`config.mk`:
```
export PLATFORM = ihp-sg13g2
export DESIGN_NAME = spi_slave_phy
export DESIGN_NICKNAME = d
export VERILOG_FILES = /design/src/rtl/spi_pkg.sv /design/src/rtl/spi_sync_edge.sv /design/src/rtl/spi_slave_phy.sv
export SDC_FILE = /design/constraint.sdc
export NUM_CORES = 1
export LEC_CHECK = 0
export BUFFER_PORTS_ARGS = -buffer_cell sg13g2_buf_2
export CAP_MARGIN = 20
export CORE_MARGIN = 20
export CORE_UTILIZATION = 40
export DETAILED_ROUTE_END_ITERATION = 7
export PLACE_DENSITY_LB_ADDON = 0.12
export SYNTH_ARGS = -nofsm -noshare
export SYNTH_HDL_FRONTEND = slang
export SYNTH_SLANG_ARGS = --single-unit
```
`constraint.sdc`:
```
create_clock -name clk_in -period 2.5 [get_ports clk_in]
set_input_delay 0.375 -clock clk_in [delete_from_list [all_inputs] [get_ports clk_in]]
set_output_delay 0.375 -clock clk_in [all_outputs]
set_load 0.01 [all_outputs]
```
`src/rtl/spi_pkg.sv`:
```
// Shared SPI constants and FSM state type, common to spi_phy and spi_slave_phy.
package spi_pkg;

  localparam int unsigned SPI_BYTE_W    = 8;
  localparam int unsigned SPI_BIT_CNT_W = 4;

  typedef enum logic {
    SPI_ST_IDLE   = 1'b0,
    SPI_ST_ACTIVE = 1'b1
  } spi_state_e;

endpackage

```
`src/rtl/spi_sync_edge.sv`:
```
// Multi-flop synchroniser for one asynchronous input, with rise/fall pulses
// derived from the synchronised level.
module spi_sync_edge #(
  parameter int unsigned STAGES    = 2,
  parameter logic        RESET_VAL = 1'b0
) (
  input  logic clk_in,
  input  logic reset,
  input  logic d,
  output logic q,
  output logic rise,
  output logic fall
);

  logic [STAGES-1:0] chain_q, chain_d;
  logic              prev_q, prev_d;

  always_comb begin
    chain_d = {chain_q[STAGES-2:0], d};
    prev_d  = chain_q[STAGES-1];
  end

  always_ff @(posedge clk_in) begin
    if (reset) begin
      chain_q <= {STAGES{RESET_VAL}};
      prev_q  <= RESET_VAL;
    end else begin
      chain_q <= chain_d;
      prev_q  <= prev_d;
    end
  end

  assign q    = chain_q[STAGES-1];
  assign rise = q & ~prev_q;
  assign fall = ~q & prev_q;

endmodule

```
`src/rtl/spi_slave_phy.sv`:
```
// SPI mode-0 responder PHY, oversampled in the clk_in domain.
// SPI_SLAVE_OVERRUN_EN: byte_valid held until byte_ack, sticky overrun flag.
module spi_slave_phy
  import spi_pkg::*;
#(
  parameter int unsigned SYNC_STAGES = 2,
  parameter logic [7:0]  IDLE_BYTE   = 8'hFF
) (
  input  logic                  clk_in,
  input  logic                  reset,
  input  logic                  enable,
  input  logic                  sclk,
  input  logic                  cs,
  input  logic                  mosi,
  output logic                  miso,
  output logic                  miso_oe,
  input  logic [SPI_BYTE_W-1:0] byte_in,
  output logic                  byte_written,
  output logic [SPI_BYTE_W-1:0] byte_out,
  output logic                  byte_valid,
  output logic                  busy
`ifdef SPI_SLAVE_OVERRUN_EN
  ,
  input  logic                  byte_ack,
  output logic                  overrun
`endif
);

  logic sclk_rise, sclk_fall, cs_rise, cs_fall, mosi_s;
  logic sclk_s_unused, cs_s_unused, mosi_rise_unused, mosi_fall_unused;
  logic idle_byte_unused;

  assign idle_byte_unused = ^IDLE_BYTE;

  spi_sync_edge #(.STAGES(SYNC_STAGES), .RESET_VAL(1'b0)) u_sync_sclk (
    .clk_in(clk_in), .reset(reset), .d(sclk),
    .q(sclk_s_unused), .rise(sclk_rise), .fall(sclk_fall)
  );

  spi_sync_edge #(.STAGES(SYNC_STAGES), .RESET_VAL(1'b1)) u_sync_cs (
    .clk_in(clk_in), .reset(reset), .d(cs),
    .q(cs_s_unused), .rise(cs_rise), .fall(cs_fall)
  );

  spi_sync_edge #(.STAGES(SYNC_STAGES), .RESET_VAL(1'b0)) u_sync_mosi (
    .clk_in(clk_in), .reset(reset), .d(mosi),
    .q(mosi_s), .rise(mosi_rise_unused), .fall(mosi_fall_unused)
  );

  spi_state_e               state_q, state_d;
  logic [SPI_BIT_CNT_W-1:0] bit_cnt_q, bit_cnt_d;
  logic [SPI_BYTE_W-1:0]    rx_sr_q, rx_sr_d, tx_sr_q, tx_sr_d;
  logic [SPI_BYTE_W-1:0]    byte_out_q, byte_out_d;
  logic                     miso_q, miso_d, miso_oe_q, miso_oe_d;
  logic                     byte_valid_q, byte_valid_d;
  logic                     byte_written_q, byte_written_d;
  logic                     reload_pend_q, reload_pend_d;
`ifdef SPI_SLAVE_OVERRUN_EN
  logic                     overrun_q, overrun_d;
`endif

  always_comb begin
    state_d        = state_q;
    bit_cnt_d      = bit_cnt_q;
    rx_sr_d        = rx_sr_q;
    tx_sr_d        = tx_sr_q;
    byte_out_d     = byte_out_q;
    miso_d         = miso_q;
    miso_oe_d      = miso_oe_q;
    reload_pend_d  = reload_pend_q;
    byte_written_d = 1'b0;
`ifdef SPI_SLAVE_OVERRUN_EN
    byte_valid_d   = byte_valid_q & ~byte_ack;
    overrun_d      = overrun_q;
`else
    byte_valid_d   = 1'b0;
`endif
    case (state_q)
      SPI_ST_IDLE: begin
        if (cs_fall && enable) begin
          state_d        = SPI_ST_ACTIVE;
          tx_sr_d        = byte_in;
          miso_d         = byte_in[SPI_BYTE_W-1];
          miso_oe_d      = 1'b1;
          byte_written_d = 1'b1;
          bit_cnt_d      = '0;
          reload_pend_d  = 1'b0;
        end
      end
      SPI_ST_ACTIVE: begin
        if (sclk_rise) begin
          rx_sr_d = {rx_sr_q[SPI_BYTE_W-2:0], mosi_s};
          if (bit_cnt_q == SPI_BIT_CNT_W'(SPI_BYTE_W - 1)) begin
            byte_out_d    = rx_sr_d;
            bit_cnt_d     = '0;
            reload_pend_d = 1'b1;
`ifdef SPI_SLAVE_OVERRUN_EN
            if (byte_valid_q && !byte_ack) overrun_d = 1'b1;
`endif
            byte_valid_d  = 1'b1;
          end else begin
            bit_cnt_d = bit_cnt_q + 1'b1;
          end
        end
        if (sclk_fall) begin
          if (reload_pend_q) begin
            tx_sr_d        = byte_in;
            miso_d         = byte_in[SPI_BYTE_W-1];
            byte_written_d = 1'b1;
            reload_pend_d  = 1'b0;
          end else begin
            tx_sr_d = {tx_sr_q[SPI_BYTE_W-2:0], 1'b0};
            miso_d  = tx_sr_q[SPI_BYTE_W-2];
          end
        end
        // Frame end overrides any same-cycle reload, but a completed byte still reports.
        if (cs_rise || !enable) begin
          state_d        = SPI_ST_IDLE;
          miso_d         = 1'b0;
          miso_oe_d      = 1'b0;
          bit_cnt_d      = '0;
          reload_pend_d  = 1'b0;
          byte_written_d = 1'b0;
        end
      end
      default: state_d = SPI_ST_IDLE;
    endcase
  end

  always_ff @(posedge clk_in) begin
    if (reset) begin
      state_q        <= SPI_ST_IDLE;
      bit_cnt_q      <= '0;
      rx_sr_q        <= '0;
      tx_sr_q        <= '0;
      byte_out_q     <= '0;
      miso_q         <= 1'b0;
      miso_oe_q      <= 1'b0;
      byte_valid_q   <= 1'b0;
      byte_written_q <= 1'b0;
      reload_pend_q  <= 1'b0;
`ifdef SPI_SLAVE_OVERRUN_EN
      overrun_q      <= 1'b0;
`endif
    end else begin
      state_q        <= state_d;
      bit_cnt_q      <= bit_cnt_d;
      rx_sr_q        <= rx_sr_d;
      tx_sr_q        <= tx_sr_d;
      byte_out_q     <= byte_out_d;
      miso_q         <= miso_d;
      miso_oe_q      <= miso_oe_d;
      byte_valid_q   <= byte_valid_d;
      byte_written_q <= byte_written_d;
      reload_pend_q  <= reload_pend_d;
`ifdef SPI_SLAVE_OVERRUN_EN
      overrun_q      <= overrun_d;
`endif
    end
  end

  assign miso         = miso_q;
  assign miso_oe      = miso_oe_q;
  assign byte_out     = byte_out_q;
  assign byte_valid   = byte_valid_q;
  assign byte_written = byte_written_q;
  assign busy         = (state_q == SPI_ST_ACTIVE);
`ifdef SPI_SLAVE_OVERRUN_EN
  assign overrun      = overrun_q;
`endif

endmodule

```
* After elaboration in Yosys (flattened, before gate mapping)
Index checks and enable logic that the tools add are counted.
Storage, ports and cells: register bits 40, output and inout bits 13, logic and storage cells 74
Operators by class: add/subtract/negate cells 1, bitwise operators 10, multiplexer cells 32, reductions and logical operators 10, equality and inequality tests 6
Operators with widths (count):
- 7-bit two-way mux | 3
- 1-bit two-way mux | 18
- 4-bit two-way mux | 4
- 7-bit one-hot mux with 2 select lines | 1
- 1-bit one-hot mux with 2 select lines | 5
- 2-bit AND reduction | 5
- 4-bit one-hot mux with 2 select lines | 1
- 3-bit by 2-bit inequality test with 1-bit output (second input constant) | 2
- 1-bit inverter | 6
- 4-bit by 1-bit adder with 4-bit output (second input constant) | 1
- 1-bit AND | 4
- 4-bit by 3-bit == test with 1-bit output (second input constant) | 1
- 2-bit inequality test (second input constant) | 2
- 3-bit AND reduction | 1
- 3-bit OR reduction | 1
- 2-bit by 1-bit inequality test with 1-bit output (second input constant) | 1
- 1-bit logical AND | 1
- 1-bit zero test | 1
- 1-bit logical OR | 1

* Longest topological paths before layout
Gate-level depths: netlist of the first run.
depth in word-level cells 7, mapped depth 6

* By module
Synthesis of the first run repeated with hierarchy kept, for this count alone.
Unflattened totals: cell total of the unflattened synthesis 200, area, all modules 3474.6 µm²
By module, submodules not included:
- spi_slave_phy | area each 2854.1 µm², cells each 173, times used 1
- spi_sync_edge (u_sync_mosi ...) | area each 210.5 µm², cells each 9, times used 2
- spi_sync_edge (u_sync_cs) | area each 199.6 µm², cells each 9, times used 1

* Worst setup path before layout of the first run
Ideal clock, no wire load.
path type input -> register, start in enable, end reg tx_sr_q[0], required time 2.374 ns, path slack 1.427 ns, stages 5, arrival 0.947 ns, library setup time 0.126 ns, cell sequence nand3b_1 buf_4 o21ai_1 nand3_1 a21oi_1
On the way: longest elaborated chain between the ends 3
Ends and longest elaborated chain:
- start, declared | RTL line spi_slave_phy.sv:11 | input logic enable,
- 1-bit logical AND | RTL line spi_slave_phy.sv:80 | if (cs_fall && enable) begin
- 2-bit inequality test (no line)
- 2-bit AND reduction (no line)
- end signal, assigned | RTL line spi_slave_phy.sv:149 | tx_sr_q <= tx_sr_d;
- end, declared | RTL line spi_slave_phy.sv:52 | logic [SPI_BYTE_W-1:0] rx_sr_q, rx_sr_d, tx_sr_q, tx_sr_d;
Every way passes these cells. A chain may end at the register's enable or synchronous reset.

* Worst setup path in the final report of the first run
start reg state_q (netlist: busy), end reg byte_out_q[6] (netlist: byte_out[6])
On the way: longest elaborated chain between the ends 1
Ends and longest elaborated chain:
- start, declared | RTL line spi_slave_phy.sv:50 | spi_state_e state_q, state_d;
- start signal, assigned | RTL line spi_slave_phy.sv:146 | state_q <= state_d;
- 3-bit AND reduction (no line)
- end signal, assigned | RTL line spi_slave_phy.sv:150 | byte_out_q <= byte_out_d;
- end, declared | RTL line spi_slave_phy.sv:53 | logic [SPI_BYTE_W-1:0] byte_out_q, byte_out_d;
Every way passes these cells.

==> results.toml, run 1 <==
[status]
status = "finished clean"

[detailed_routing]
drt-total-wl_mm = 4.92
vias = 1327
drt_iter0_drc = 69
drc = 0
routed_via_density = 5.08
avgRoutedWirePerCell_um = 18.8
drt-pass1-iter-count = 4
ant_nets = 0

[logic_synthesis]
synth_xor_area_share_pct = 0
yosysTopAreaCell = "dfrbpq_1"
synthMuxAreaShare_pct = 3.82
syn-cell-area_sq_um = 3370
synth_cell_types = 27
synth_compound_gate_area_share_pct = 9.47
synth_comb_area_leader = "simple AND/OR/NAND/NOR gates"
synth.area.top_cells = "dfrbpq_1 58%, nand2_1 6.7%, a21oi_1 6.2%"
yosys_warnings = 1
synth-seq-cells = 40
yosys.area.top_type_share_pct = 58.1
syn_area_per_cell_sq_um = 17.8
synth-simple-area-share_pct = 24.2
synth_cells = 189
ys_seq_area_share_pct = 58.1

[die]
taps = 0
ios = 27
start_util_pct = 42.5
rows = 23
die-area_sq_um = 17400
die_x_um = 132
core_sq_um = 7930
die_h_um = 132

[power_and_ir_drop]
power-per-cell-area_nw_per_um2 = 300
peakVddDrop_mv = 3.94
power_mw = 1.19
power_leakage_nw = 260

[timing]
hold_violations = 0
skew_ps = 5.00
worst_pin_slew_ps = 357
setup_tns_ps = 0
fin_crit_sh_pct = 51.1
fin_crit_ps = 1280
holdWs_ps = 260
max_freq_ghz = 0.783
setup_viol = 0
drv_fanout = 0
fin_ws_ps = 1220
timing.slew.headroom_pct = 85.8
rsz0062_at_grt = "no"
maxSlewViolCount = 0

[global_route]
grt_overflow = 0
grt_use_metal3_pct = 7.19
grt_first_pass_wirelength_mm = 8.18
top_usage_layer = "Metal2"
grt_max_degree = 9
use_metal2_pct = 10.6
grt_pass1_vias = 1466
antenna_found_initial = 0
metal4_usage_pct = 0
grt_usage_pct = 4.35

[placed_design]
place_area_sq_um = 3830
place.gp.congestion = 0.480
io_buffers = 26
dpl_worst_slack_ps = 1000
hpwl_mm = 3.67
dp.cells = 252

[cts]
htree_num_levels = 3
clock_path_buffers = 2
clockRootBuffer = "buf_4"
cts.sinks = 40
clk_latency_ps = 230
cts_buffers = 9
cts.repair.resized = 0
path_clk_slew_ps = 40
cts_setup_buffers = 0
cts_tree = "built"
hold_buffers = 0

[setup_path]
start_kind = "flop"
critPathKind = "reg -> reg"
worst-endpoint-arrival_ps = 1380
end_kind = "flop"
worstPathRequired_ps = 2600
critical_path_peak_fanout = 8

[final_layout]
nets = 277
instances_no_fill = 261
diodes = 0
syn2layout_area_growth_pct = 17.4
final_core_util_pct = 49.9
final_layout_size_suffix_gt1_share_pct = 14.2
final_area_sq_um = 3960

[worst_hold_path]
hp-class = "reg -> reg"

[job]
cap_viol_max_count = 0
[final cells by class]
| cell class | count | area (sq um) |
|---|---|---|
| sequential | 40 | 1960 |
| tie | 40 | 290 |
| inverter | 5 | 27.2 |
| multi-input combinational | 134 | 1260 |
| fill | 467 | 3970 |
| clock buffer | 9 | 131 |
| timing repair buffer | 33 | 287 |
[power breakdown]
| part | total, mW | switching (mW) | internal (mW) |
|---|---|---|---|
| logic | 0.0451 | 0.0257 | 0.0193 |
| registers | 0.876 | 0.00373 | 0.872 |
| clock network | 0.267 | 0.135 | 0.132 |
| total | 1.19 | 0.164 | 1.02 |
[state kept, by name (all words and copies together), names as in the netlist]
signal and flops:
tx_sr_q 7, bit_cnt_q 4, busy 1, byte_valid 1
u_sync_mosi.chain_q 2, miso_oe 1, u_sync_sclk.prev_q 1, reload_pend_q 1
rx_sr_q 7, miso 1, byte_written 1, byte_out 8
u_sync_cs.chain_q 2, u_sync_sclk.chain_q 2, u_sync_cs.prev_q 1
[synthesized netlist by cell type (all sizes together)]
| library cell | count |
|---|---|
| and4 | 1 |
| or2 | 3 |
| or4 | 1 |
| nand2b | 13 |
| inv | 5 |
| nor2b | 7 |
| nand3 | 3 |
| or3 | 1 |
| a221oi | 1 |
| a21o | 4 |
| nand2 | 31 |
| and2 | 1 |
| tiehi | 1 |
| a21oi | 23 |
| nor2 | 16 |
| nand4 | 5 |
| nand3b | 4 |
| buf | 9 |
| dfrbpq | 40 |
| nor3 | 7 |
| mux2 | 7 |
| o21ai | 5 |
| and3 | 1 |
[placed cells by master (no fill, tap or decap), drive strengths merged, types with 3 or more instances in the layout]
cell type  count
a21o           4
tiehi         40
or2            3
a21oi         23
nor2          16
o21ai          5
nand3b         4
nand4          5
nand3          3
inv            5
buf           42
nand2         31
dfrbpq        40
mux2           7
nor3           7
nor2b          7
nand2b        13
[routing by layer]
layer,vias to the layer above,share of wire (%),wire [um]
Metal4,0,1.3,65
Metal1,773,-,-
Metal5,-,0,0
Metal2,546,53,2620
Metal3,8,45,2240
[logic make-up (layout without fill, tap and decap cells)]
family / count (synthesis) / count (layout)
buffers and inverters: 14 / 47
flip-flops: 40 / 40
AO/OA/AOI/OAI: 33 / 33
multiplexers: 7 / 7
AND/OR/NAND/NOR: 94 / 94
other: 1 / 40
[critical path, stage by stage (launching register included)]
cell and delay, ps:
dfrbpq_1 260, nand3b_1 350, nor3_2 190, buf_1 190, nand2b_1 100, a21oi_1 60
[path summary, 6_finish.rpt]
path | startpoint | to | slack, ps | cells after the start
hold reg to reg | u_sync_sclk.chain_q[0] | u_sync_sclk.chain_q[1] | 260 | 1
setup reg to reg | busy | byte_out[6] | 1220 | 5
setup / recovery | busy | byte_out[6] | 1220 | 5
hold / removal | u_sync_sclk.chain_q[0] | u_sync_sclk.chain_q[1] | 260 | 1
Power figures use the tool's default switching activity.
==> run 2: changes to the inputs <==
- clock period: 2.5 -> 1.2 ns (I/O delays scaled with it)
==> results.toml, run 2 (synthesis results as in run 1) <==
[status]
status = "finished clean"

[die]
taps = 0
rows = 23
start_util_pct = 42.5
core_sq_um = 7930
die-area_sq_um = 17400
die_x_um = 132
die_h_um = 132
ios = 27

[worst_hold_path]
hold_depth = 2
hp-class = "in -> reg"
hold-path-endpoint = "u_sync_sclk.chain_q[0]"
worstHoldStart = "sclk"

[detailed_routing]
wl_metal3_mm = 2.21
vias = 1343
drt-pass1-iter-count = 4
highest_layer = "Metal4"
routed_via_density = 4.97
avgRoutedWirePerCell_um = 18.7
ant_nets = 0
drt_iter0_drc = 45
drc = 0
drt-total-wl_mm = 5.04
metal4_length_um = 44
wl_metal2_mm = 2.79

[final_layout]
final_cell_mix = "40 x dfrbpq_1, 40 x tiehi, 31 x nand2_1"
final_layout_size_suffix_gt1_share_pct = 13.7
diodes = 0
area.sequential_sq_um = 1960
multi_input_area_sq_um = 1260
largest_reg_flops = 8
num-fill-cells = 475
nets = 286
syn2layout_area_growth_pct = 19.4

[timing]
holdWs_ps = 106
setup_tns_ps = 0
fin_crit_ps = 1010
worst_pin_slew_ps = 196
hold_violations = 0
setup_viol = 0
drv_fanout = 0
skew_ps = 2.03
fin_crit_sh_pct = 84.5
maxSlewViolCount = 0
max_freq_ghz = 0.986
rsz0062_at_grt = "no"
timing.slew.headroom_pct = 92.2

[placed_design]
io_buffers = 26
place.gp.congestion = 0.486
hpwl_mm = 3.80

[global_route]
grt_usage_pct = 4.38
antenna_found_initial = 0
grt_first_pass_wirelength_mm = 8.44
grt_overflow = 0
grt_pass1_vias = 1491
grt_max_degree = 9

[power_and_ir_drop]
peakVddDrop_mv = 4.13
power-per-cell-area_nw_per_um2 = 616
power_leakage_nw = 257
power_mw = 2.48

[job]
cap_viol_max_count = 0

[setup_path]
reg2reg_from = "u_sync_cs.chain_q[1]"
worstPathRequired_ps = 1300
reg2reg_setup_slack_ps = 190
r2r_cells = 5
crit_path_cell_trace = "nand3b_1, buf_1, a21o_1, or3_1, a21oi_1"
worst_path_max_delay_cell = "dfrbpq_1"
critPathKind = "reg -> reg"
worst-endpoint-arrival_ps = 1120
r2r-end = "bit_cnt_q[2]"
start_kind = "flop"
critical_path_peak_fanout = 4
end_kind = "flop"
max_stage_delay_ps = 200

[cts]
cts_tree = "built"
cts_buffers = 9
path_clk_slew_ps = 40
clock_path_buffers = 2
cts.sinks = 40
cts_setup_buffers = 0
htree_num_levels = 3
hold_buffers = 0
clockRootBuffer = "buf_4"
cts.repair.resized = 0
clk_latency_ps = 220
run 2: worst max path at each step:
stage	from	end	slack, ps
after floorplan	busy	byte_out[6]	230
after global placement	enable	bit_cnt_q[2]	190
after detailed placement	enable	bit_cnt_q[2]	170
final	u_sync_cs.chain_q[1]	bit_cnt_q[2]	190
after CTS	u_sync_cs.chain_q[1]	bit_cnt_q[2]	180
after global routing	u_sync_cs.chain_q[1]	tx_sr_q[0]	90
run 2: worst max-delay path: cells and delay by family (launching register included):
family | cells | cell delay (ps)
AO/OA/AOI/OAI | 2 | 230
buffers and inverters | 1 | 140
flip-flops | 1 | 200
AND/OR/NAND/NOR | 2 | 340
run 2: where the power goes:
part / switching, mW / internal (mW)
Combinational: 0.0549 / 0.0418
Sequential: 0.00776 / 1.82
Clock: 0.282 / 0.275
run 2: layout make-up:
class,count,share of cell area (%)
sequential,40,48.7
timing repair buffer,42,8.75
tie,40,7.21
inverter,5,0.676
clock buffer,9,3.25
multi-input combinational,134,31.4
run 2: layer usage:
metal	global-route usage, %	vias up
Metal1	-	792
Metal2	11.1	543
Metal3	6.90	8
Metal4	0	0
Metal5	0	-
run 2: per-stage QoR:
| stage | std cells | area, sq um | utilization, % | worst slack, ps |
|---|---|---|---|---|
| final | 270 | 4020 | 50.8 | 186 |
| after CTS | 270 | 4020 | 50.8 | 175 |
| after global placement | 261 | 3890 | 49.1 | 189 |
| after detailed placement | 261 | 3890 | 49.1 | 171 |
| after floorplan | 228 | 3650 | - | 231 |
| after global routing | 270 | 4020 | 50.8 | 94.8 |
==> run 3: changes to the inputs <==
- clock period: 1.2 -> 0.93 ns (I/O delays scaled with it)
==> results.toml, run 3 (synthesis results as in run 1) <==
[status]
status = "complete, but fails checks"
violations = "setup timing"

[global_route]
antenna_found_initial = 0
grt_max_degree = 9
grt_pass1_vias = 1564
grt_usage_pct = 4.77
grt_first_pass_wirelength_mm = 9.12
grt_overflow = 0

[detailed_routing]
drt_iter0_drc = 79
routed_via_density = 5.02
drc = 0
drt-pass1-iter-count = 4
drt-total-wl_mm = 5.56
vias = 1497
ant_nets = 0
avgRoutedWirePerCell_um = 18.7

[die]
taps = 0
ios = 27
rows = 23
start_util_pct = 42.5
core_sq_um = 7930
die-area_sq_um = 17400
die_x_um = 132
die_h_um = 132

[job]
cap_viol_max_count = 0

[final_layout]
nets = 307
area.sequential_sq_um = 1970
diodes = 0
num-fill-cells = 453
instances_no_fill = 298
final_area_sq_um = 4390
syn2layout_area_growth_pct = 30.1
multi_input_area_sq_um = 1350
final_common_cell = "tiehi"
final_layout_size_suffix_gt1_share_pct = 24.8
largest_reg_flops = 8
final_cell_mix = "40 x tiehi, 35 x dfrbpq_1, 33 x buf_1, 33 x buf_2, 22 x nand2_1"

[setup_path]
worst_path_max_delay_cell = "dfrbpq_2"
critPathKind = "reg -> reg"
worstPathRequired_ps = 1050
crit_path_cell_trace = "nand3b_1, buf_4, a21o_1, buf_1, o21ai_1, nor2_1"
max_stage_delay_ps = 200
end_kind = "flop"
worst-endpoint-arrival_ps = 1050
critPathBufInv = 2
start_kind = "flop"
crit_family = "compound AO/OA/AOI/OAI gates"
critical_path_peak_fanout = 5

[timing]
timing.slew.headroom_pct = 93.2
drv_fanout = 0
skew_ps = 8.37
setup_viol = 2
fin_crit_ps = 935
hold_violations = 0
maxSlewViolCount = 0
rsz0062_at_grt = "yes"
max_freq_ghz = 1.07
worst_pin_slew_ps = 170
fin_ws_ps = -4.60
fin_crit_sh_pct = 100
setup_tns_ps = -9.09

[power_and_ir_drop]
clkPwrFrac_pct = 25.3
power_leakage_nw = 239
peakVddDrop_mv = 10.1
p_sw_share_pct = 14.9
power_switching_mw = 0.498
power-per-cell-area_nw_per_um2 = 763
p_comb_share_pct = 4.3
sequentialPowerShare_pct = 70.4
p_int_mw = 2.85

[cts]
clock_path_buffers = 2
cts.sinks = 40
clk_latency_ps = 230
clockRootBuffer = "buf_4"
htree_num_levels = 3
path_clk_slew_ps = 40
cts_tree = "built"
cts_buffers = 9

[worst_hold_path]
hp-class = "in -> reg"

[placed_design]
hpwl_mm = 4.02
place_area_sq_um = 3990
dp.cells = 272
io_buffers = 26
dpl_worst_slack_ps = -24.9
place.gp.congestion = 0.484
==> run 3: cell count changes in the layout (fill, tap and decap cells not counted), sizes merged <==
cell,previous run,this run
buf,51,79
==> run 3: worst reg2reg max path: stages (launching register included) <==
cell	delay [ps]
dfrbpq_2	200
nand3b_1	150
buf_4	130
a21o_1	150
buf_1	80
o21ai_1	80
nor2_1	40
==> run 3: power groups by stage <==
stage	combinational [mW]	sequential (mW)	clock (mW)
2_1_floorplan	0.0828	2.38	0
3_3_place_gp	0.131	2.38	0
3_5_place_dp	0.130	2.38	0
4_1_cts	0.133	2.35	0.883
5_1_grt	0.162	2.35	0.953
6_report	0.143	2.36	0.848
==> run 3: final cells by class <==
cell class	count	share of cell area [%]
clock buffers	16	4.14
inverters	5	0.621
multi-input cells	134	30.9
flip-flops and latches	40	44.9
tie cells	40	6.62
repair buffers	63	12.9
==> run 3: path summary, 6_finish.rpt <==
check,startpoint,endpoint,slack [ps],depth (start not counted)
worst min-delay path,sclk,u_sync_sclk.chain_q[0],60,2
worst max register to register,u_sync_cs.prev_q,bit_cnt_q[3],-5,6
worst min register to register,u_sync_sclk.chain_q[0],u_sync_sclk.chain_q[1],270,1
worst max-delay path,u_sync_cs.prev_q,bit_cnt_q[3],-5,6
==> run 3: what timing repair did <==
action / CTS / global route
pin swaps: 4 / 16
setup buffers: 4 / 6
hold buffers: 0 / 0
endpoints found under the hold margin: 0 / 0
gates resized for setup: 0 / 30
setup endpoints to repair: 5 / 23
==> run 3: stage by stage <==
step | total power, mW | utilization, % | hold slack (ps)
after floorplan | 2.46 | - | 230
after global placement | 2.51 | 50.3 | 248
after detailed placement | 2.51 | 50.3 | 250
after CTS | 3.37 | 53.1 | 51.4
after global routing | 3.47 | 55.3 | 35.6
final | 3.35 | 55.3 | 58.3
==> run 3: layer usage <==
metal   routed length (um)  GRT usage, %  up-vias
Metal4                 105        0.0540        0
Metal1                   -             -      842
Metal2                3040          12.1      634
Metal3                2410          7.47       21
Metal5                   0             0        -
